$ cat src/rtl/unidad_control_if.sv
// Instruction handshake and register-bank port bundle for unidad_control.
// The master side is the sequencer; the slave side is the bank/instruction source.
interface unidad_control_if #(
    parameter int DATA_W = 8
);
    logic [15:0]       instr;
    logic              instr_valid;
    logic              instr_ready;
    logic [2:0]        addr_rd1;
    logic [2:0]        addr_rd2;
    logic [DATA_W-1:0] dout1;
    logic [DATA_W-1:0] dout2;
    logic              we;
    logic [2:0]        addr_wr;
    logic [DATA_W-1:0] din;
    logic              flag_z;
    logic              flag_c;
    logic              done;
    logic              err;
    logic              halted;

    modport master (
        input  instr,
        input  instr_valid,
        output instr_ready,
        output addr_rd1,
        output addr_rd2,
        input  dout1,
        input  dout2,
        output we,
        output addr_wr,
        output din,
        output flag_z,
        output flag_c,
        output done,
        output err,
        output halted
    );

    modport slave (
        output instr,
        output instr_valid,
        input  instr_ready,
        input  addr_rd1,
        input  addr_rd2,
        output dout1,
        output dout2,
        input  we,
        input  addr_wr,
        input  din,
        input  flag_z,
        input  flag_c,
        input  done,
        input  err,
        input  halted
    );
endinterface

$ cat src/rtl/unidad_control.sv
// Multicycle execute sequencer feeding an 8x8 register bank (IDLE->READ->EXEC->WB).
// Optional build macro HALT_ON_ILLEGAL_EN parks the FSM in HALT after an illegal opcode.
//
// state | meaning
// IDLE  | instr_ready high, waiting for instr_valid
// READ  | bank read addresses driven from latched instruction, operands captured
// EXEC  | ALU result and flags registered
// WB    | done pulse; write port active for opcodes 1-9, err for illegal
// HALT  | (HALT_ON_ILLEGAL_EN only) stuck until rst
module unidad_control #(
    parameter int DATA_W = 8
) (
    input  logic              clk,
    input  logic              rst,
    unidad_control_if.master  bus
);

    localparam logic [2:0] S_IDLE = 3'd0;
    localparam logic [2:0] S_READ = 3'd1;
    localparam logic [2:0] S_EXEC = 3'd2;
    localparam logic [2:0] S_WB   = 3'd3;
`ifdef HALT_ON_ILLEGAL_EN
    localparam logic [2:0] S_HALT = 3'd4;
`endif

    localparam logic [3:0] OP_NOP = 4'd0;
    localparam logic [3:0] OP_ADD = 4'd1;
    localparam logic [3:0] OP_SUB = 4'd2;
    localparam logic [3:0] OP_AND = 4'd3;
    localparam logic [3:0] OP_OR  = 4'd4;
    localparam logic [3:0] OP_XOR = 4'd5;
    localparam logic [3:0] OP_SHL = 4'd6;
    localparam logic [3:0] OP_SHR = 4'd7;
    localparam logic [3:0] OP_LDI = 4'd8;
    localparam logic [3:0] OP_MOV = 4'd9;

    logic [2:0]        state;
    logic [2:0]        state_nxt;
    logic [15:0]       ir;
    logic [DATA_W-1:0] op_a;
    logic [DATA_W-1:0] op_b;
    logic [DATA_W-1:0] result;
    logic              fz;
    logic              fc;

    logic [3:0]        op;
    logic              illegal;
    logic              writes_rd;
    logic              flag_upd;
    logic [DATA_W-1:0] imm_ext;
    logic [DATA_W:0]   alu_full;
    logic              alu_c;
    logic [DATA_W-1:0] alu_res;

    assign op        = ir[15:12];
    assign illegal   = (op > OP_MOV);
    assign writes_rd = (op != OP_NOP) && !illegal;
    assign flag_upd  = (op >= OP_ADD) && (op <= OP_SHR);
    assign imm_ext   = DATA_W'(ir[7:0]);

    // One extra bit on the adder/subtractor gives carry and borrow for free.
    always_comb begin
        alu_full = '0;
        alu_c    = 1'b0;
        case (op)
            OP_ADD: begin
                alu_full = {1'b0, op_a} + {1'b0, op_b};
                alu_c    = alu_full[DATA_W];
            end
            OP_SUB: begin
                alu_full = {1'b0, op_a} - {1'b0, op_b};
                alu_c    = alu_full[DATA_W];
            end
            OP_AND: alu_full = {1'b0, op_a & op_b};
            OP_OR:  alu_full = {1'b0, op_a | op_b};
            OP_XOR: alu_full = {1'b0, op_a ^ op_b};
            OP_SHL: begin
                alu_full = {op_a, 1'b0};
                alu_c    = op_a[DATA_W-1];
            end
            OP_SHR: begin
                alu_full = {2'b00, op_a[DATA_W-1:1]};
                alu_c    = op_a[0];
            end
            OP_LDI: alu_full = {1'b0, imm_ext};
            OP_MOV: alu_full = {1'b0, op_a};
            default: alu_full = '0;
        endcase
    end

    assign alu_res = alu_full[DATA_W-1:0];

    always_comb begin
        state_nxt = state;
        case (state)
            S_IDLE: if (bus.instr_valid) state_nxt = S_READ;
            S_READ: state_nxt = S_EXEC;
            S_EXEC: state_nxt = S_WB;
`ifdef HALT_ON_ILLEGAL_EN
            S_WB:   state_nxt = illegal ? S_HALT : S_IDLE;
            S_HALT: state_nxt = S_HALT;
`else
            S_WB:   state_nxt = S_IDLE;
`endif
            default: state_nxt = S_IDLE;
        endcase
    end

    always_ff @(posedge clk) begin
        if (rst) begin
            state  <= S_IDLE;
            ir     <= '0;
            op_a   <= '0;
            op_b   <= '0;
            result <= '0;
            fz     <= 1'b0;
            fc     <= 1'b0;
        end else begin
            state <= state_nxt;
            if (state == S_IDLE && bus.instr_valid)
                ir <= bus.instr;
            if (state == S_READ) begin
                op_a <= bus.dout1;
                op_b <= bus.dout2;
            end
            if (state == S_EXEC) begin
                result <= alu_res;
                if (flag_upd) begin
                    fz <= (alu_res == '0);
                    fc <= alu_c;
                end
            end
        end
    end

    // Addresses follow the latched instruction; it clears to NOP so they reset to 0.
    assign bus.instr_ready = (state == S_IDLE);
    assign bus.addr_rd1    = ir[8:6];
    assign bus.addr_rd2    = ir[5:3];
    assign bus.addr_wr     = ir[11:9];
    assign bus.din         = result;
    assign bus.we          = (state == S_WB) && writes_rd;
    assign bus.done        = (state == S_WB);
    assign bus.err         = (state == S_WB) && illegal;
    assign bus.flag_z      = fz;
    assign bus.flag_c      = fc;
`ifdef HALT_ON_ILLEGAL_EN
    assign bus.halted      = (state == S_HALT);
`else
    assign bus.halted      = 1'b0;
`endif

endmodule

$ cat src/flat_wrapper.sv
// flat-port wrapper written by rule: the top's interface ports become plain ports
module unidad_control_flat 
#(
    parameter int DATA_W = 8
)
  (clk, rst, bus_instr, bus_instr_valid, bus_instr_ready, bus_addr_rd1, bus_addr_rd2, bus_dout1, bus_dout2, bus_we, bus_addr_wr, bus_din, bus_flag_z, bus_flag_c, bus_done, bus_err, bus_halted);
  unidad_control_if #(.DATA_W(DATA_W)) bus_i ();
  input  logic clk;
  input  logic rst;
  input wire logic [$bits(bus_i.instr)-1:0] bus_instr;
  input wire logic [$bits(bus_i.instr_valid)-1:0] bus_instr_valid;
  output wire logic [$bits(bus_i.instr_ready)-1:0] bus_instr_ready;
  output wire logic [$bits(bus_i.addr_rd1)-1:0] bus_addr_rd1;
  output wire logic [$bits(bus_i.addr_rd2)-1:0] bus_addr_rd2;
  input wire logic [$bits(bus_i.dout1)-1:0] bus_dout1;
  input wire logic [$bits(bus_i.dout2)-1:0] bus_dout2;
  output wire logic [$bits(bus_i.we)-1:0] bus_we;
  output wire logic [$bits(bus_i.addr_wr)-1:0] bus_addr_wr;
  output wire logic [$bits(bus_i.din)-1:0] bus_din;
  output wire logic [$bits(bus_i.flag_z)-1:0] bus_flag_z;
  output wire logic [$bits(bus_i.flag_c)-1:0] bus_flag_c;
  output wire logic [$bits(bus_i.done)-1:0] bus_done;
  output wire logic [$bits(bus_i.err)-1:0] bus_err;
  output wire logic [$bits(bus_i.halted)-1:0] bus_halted;
  assign bus_i.instr = bus_instr;
  assign bus_i.instr_valid = bus_instr_valid;
  assign bus_instr_ready = bus_i.instr_ready;
  assign bus_addr_rd1 = bus_i.addr_rd1;
  assign bus_addr_rd2 = bus_i.addr_rd2;
  assign bus_i.dout1 = bus_dout1;
  assign bus_i.dout2 = bus_dout2;
  assign bus_we = bus_i.we;
  assign bus_addr_wr = bus_i.addr_wr;
  assign bus_din = bus_i.din;
  assign bus_flag_z = bus_i.flag_z;
  assign bus_flag_c = bus_i.flag_c;
  assign bus_done = bus_i.done;
  assign bus_err = bus_i.err;
  assign bus_halted = bus_i.halted;
  unidad_control #(.DATA_W(DATA_W)) u_core (.clk(clk), .rst(rst), .bus(bus_i));
endmodule
$ cat config.mk
export PLATFORM = ihp-sg13g2
export DESIGN_NAME = unidad_control_flat
export DESIGN_NICKNAME = d
export VERILOG_FILES = /design/src/rtl/unidad_control_if.sv /design/src/rtl/unidad_control.sv /design/src/flat_wrapper.sv
export SDC_FILE = /design/constraint.sdc
export NUM_CORES = 1
export LEC_CHECK = 0
export BUFFER_PORTS_ARGS = -buffer_cell sg13g2_buf_2
export CAP_MARGIN = 20
export CELL_PAD_IN_SITES_DETAIL_PLACEMENT = 0
export CELL_PAD_IN_SITES_GLOBAL_PLACEMENT = 1
export CORE_ASPECT_RATIO = 0.8
export CORE_MARGIN = 20
export CORE_UTILIZATION = 40
export DETAILED_ROUTE_END_ITERATION = 10
export PLACE_DENSITY = 0.82
export SYNTH_ARGS = -nofsm -noshare
export SYNTH_HDL_FRONTEND = slang
export SYNTH_SLANG_ARGS = --single-unit
export TNS_END_PERCENT = 5
$ cat constraint.sdc
create_clock -name clk -period 1.6 [get_ports clk]
set_clock_uncertainty 0.2 [all_clocks]
set_input_delay 0.16 -clock clk [delete_from_list [all_inputs] [get_ports clk]]
set_output_delay 0.16 -clock clk [all_outputs]
set_load 0.03 [all_outputs]
==> impl_metrics.json <==
{
  "critPathBufInv": 3,
  "leakage_uw": 0.428,
  "mostFrequentLayoutCells": "buf_1 (122), nand2_1 (96), buf_2 (76)",
  "max-vdd-ir-drop_mv": 8.76,
  "antenna_found_initial": 0,
  "violations": "negative setup slack",
  "critPathKind": "register to register",
  "final_area_sq_um": 8690,
  "fin_ws_ns": -0.320,
  "critPathTopFamily": "simple AND/OR/NAND/NOR gates",
  "antenna-diode-count": 0,
  "ant_nets": 0,
  "cp_slowest_cell": "dfrbpq_2",
  "clock_sinks": 44,
  "start_util_pct": 42.4,
  "vias": 4048,
  "dpl_cell_area_sq_um": 7710,
  "die_area_sq_um": 27300,
  "syn_inst": 490,
  "powerDensity_nw_per_um2": 347,
  "design.core.area_sq_um": 14800,
  "mostFrequentLayoutCell": "buf_1",
  "setup_viol": 8,
  "numPortBuffers": 57,
  "cts_root_buffer": "buf_8",
  "grt.total_usage_pct": 7.81,
  "final_cell_count_no_fill": 732,
  "final.period_utilization_pct": 120,
  "cap_violations": 0,
  "grt_max_degree": 9,
  "tap_cells": 0,
  "arrival_ns": 1.77,
  "drc": 0,
  "drv_fanout": 0,
  "seq_area_frac_synth_pct": 34.4,
  "crit_path_end_kind": "register",
  "hpwl_um": 12600,
  "drt-total-wl_um": 15800,
  "clock.fmax_mhz": 521,
  "clk_pin_slew_ns": 0.03,
  "hold_violations": 0,
  "synth_warnings": 1,
  "die_x_um": 180,
  "fin_crit_ns": 1.92,
  "pre_cts_ws_ns": -0.347,
  "crit_fanout": 6,
  "cp.required_ns": 1.45,
  "globalplace.congestion": 0.542,
  "drt-initial-drc-count": 226,
  "ios": 59,
  "syn2layout_area_growth_pct": 38.7,
  "cp-start-kind": "register",
  "grt_pass1_vias": 4104,
  "cts_buffer_depth": 2,
  "ys_seq_elements": 44,
  "die_y_um": 152,
  "post_drt_wl_per_cell_um": 21.6,
  "status": "finished, violations left",
  "dr.pass1.iters": 5,
  "yosys_most_used_dff": "dfrbpq_1",
  "grt_pass1_wl_um": 25000,
  "setup_tns_ns": -1.80,
  "viasPerCell": 5.53,
  "drive_gt1_share_pct": 15.8,
  "slowest_delay_ns": 0.23,
  "cts_tree": "done",
  "min_path_type": "register to register",
  "tightestPinTransition_ns": 0.425,
  "final_max_slew_viol_count": 0,
  "placedCellCount": 673,
  "fin_nets": 762,
  "overflow": 0,
  "cts_made_buffers": 9,
  "clock_latency_ns": 0.18,
  "relSlewSlack_pct": 83.1,
  "htree_levels": 3,
  "rsz0062_at_grt": "yes",
  "path_cells": "buf_8 -> nand2b_1 -> a221oi_1 -> buf_2 -> buf_2 -> o21ai_1 -> a21o_1 -> a22oi_1 -> nor4_2 -> or4_1 -> nor4_2 -> nand2b_1",
  "ys_types": 33,
  "rows": 28,
  "netlist_area_sq_um": 6270,
  "syn_area_per_cell_sq_um": 12.8
}
==> tightest hold or removal path, stage by stage, from the launching register on <==
cell	delay [ns]
dfrbpq_1	0.18
nand2_1	0.04
a21oi_1	0.05
==> synth_stat cells, types with 4 or more instances <==
library cell	number	area, sq um
nand2_1	96	697
a21oi_1	56	508
buf_1	46	334
dfrbpq_1	44	2160
nor2_1	35	254
o21ai_1	29	263
nand2b_1	21	191
nor2b_1	21	191
nor3_1	18	163
nand3_1	15	136
a221oi_1	13	189
inv_1	13	70.8
a22oi_1	12	130
xnor2_1	8	116
and2_1	7	63.5
nand4_1	7	76.2
nor4_1	7	76.2
a21o_1	5	63.5
mux2_1	5	90.7
xor2_1	5	72.6
buf_2	4	36.3
nor4_2	4	87.1
==> cell families (layout without fill, tap and decap cells) <==
kind of cell              Yosys count  in the layout  synth area share, %
DFF                                44             44                 34.4
buffers and inverters              69            268                 9.44
muxes                               5              5                 1.45
xor gates and xnor gates           13             13                 3.01
and+or+nand+nor                   242            242                 33.0
other                               2             45                0.232
AOI/OAI and AO/OA                 115            115                 18.4
==> power by group <==
part           total (uW)  switching, uW  internal (uW)
Sequential           1620           43.3           1570
Clock                 760            318            443
Combinational         636            342            294
Total                3010            703           2310
==> flip-flops by register name, summed over array words and instances (netlist names) <==
signal and flops:
u_core.bus.flag_c 1, u_core.bus.din 8, u_core.op_b 8, u_core.bus.flag_z 1
u_core.state 2, u_core.op_a 8, u_core.ir 16
==> through the flow <==
step	util, %	hold slack, ns	total power (uW)
after global placement	52.1	0.0879	2180
after global routing	58.8	0.118	3140
after floorplan	-	0.0658	1970
after CTS	57.9	0.103	3020
final	58.8	0.0981	3010
after detailed placement	52.1	0.0935	2190
==> cell type report <==
type,instances,area [sq um]
Clock buffer,12,234
Clock inverter,4,21.8
Fill cell,840,6100
Inverter,14,78.0
Multi-Input combinational cell,375,3560
Sequential cell,44,2170
Tie cell,45,327
Timing Repair Buffer,238,2300
==> final timing paths <==
kind / start / to / slack, ns / cells past startpoint
worst max-delay path: u_core.op_b[1]$_SDFFE_PP0P_ / u_core.bus.flag_z$_SDFFE_PP0P_ / -0.32 / 12
worst min-delay path: u_core.ir[10]$_SDFFE_PP0P_ / u_core.ir[10]$_SDFFE_PP0P_ / 0.1 / 2
worst max register to register: u_core.op_b[1]$_SDFFE_PP0P_ / u_core.bus.flag_z$_SDFFE_PP0P_ / -0.32 / 12
worst min register to register: u_core.ir[10]$_SDFFE_PP0P_ / u_core.ir[10]$_SDFFE_PP0P_ / 0.1 / 2
==> what timing repair did <==
action                                 CTS  global route
endpoints found under the hold margin   33             0
pin swaps                                9            25
resized for setup                        8            11
setup buffers                            2             7
setup endpoints to repair                8            10
hold buffers                            34             0
==> per-layer routing <==
| metal | global-route usage (%) | routed length (um) |
|---|---|---|
| Metal2 | 18.3 | 8020 |
| Metal5 | 0 | 131 |
| Metal3 | 13.4 | 7160 |
| Metal4 | 0 | 526 |
(Power assumes the default switching activity.)
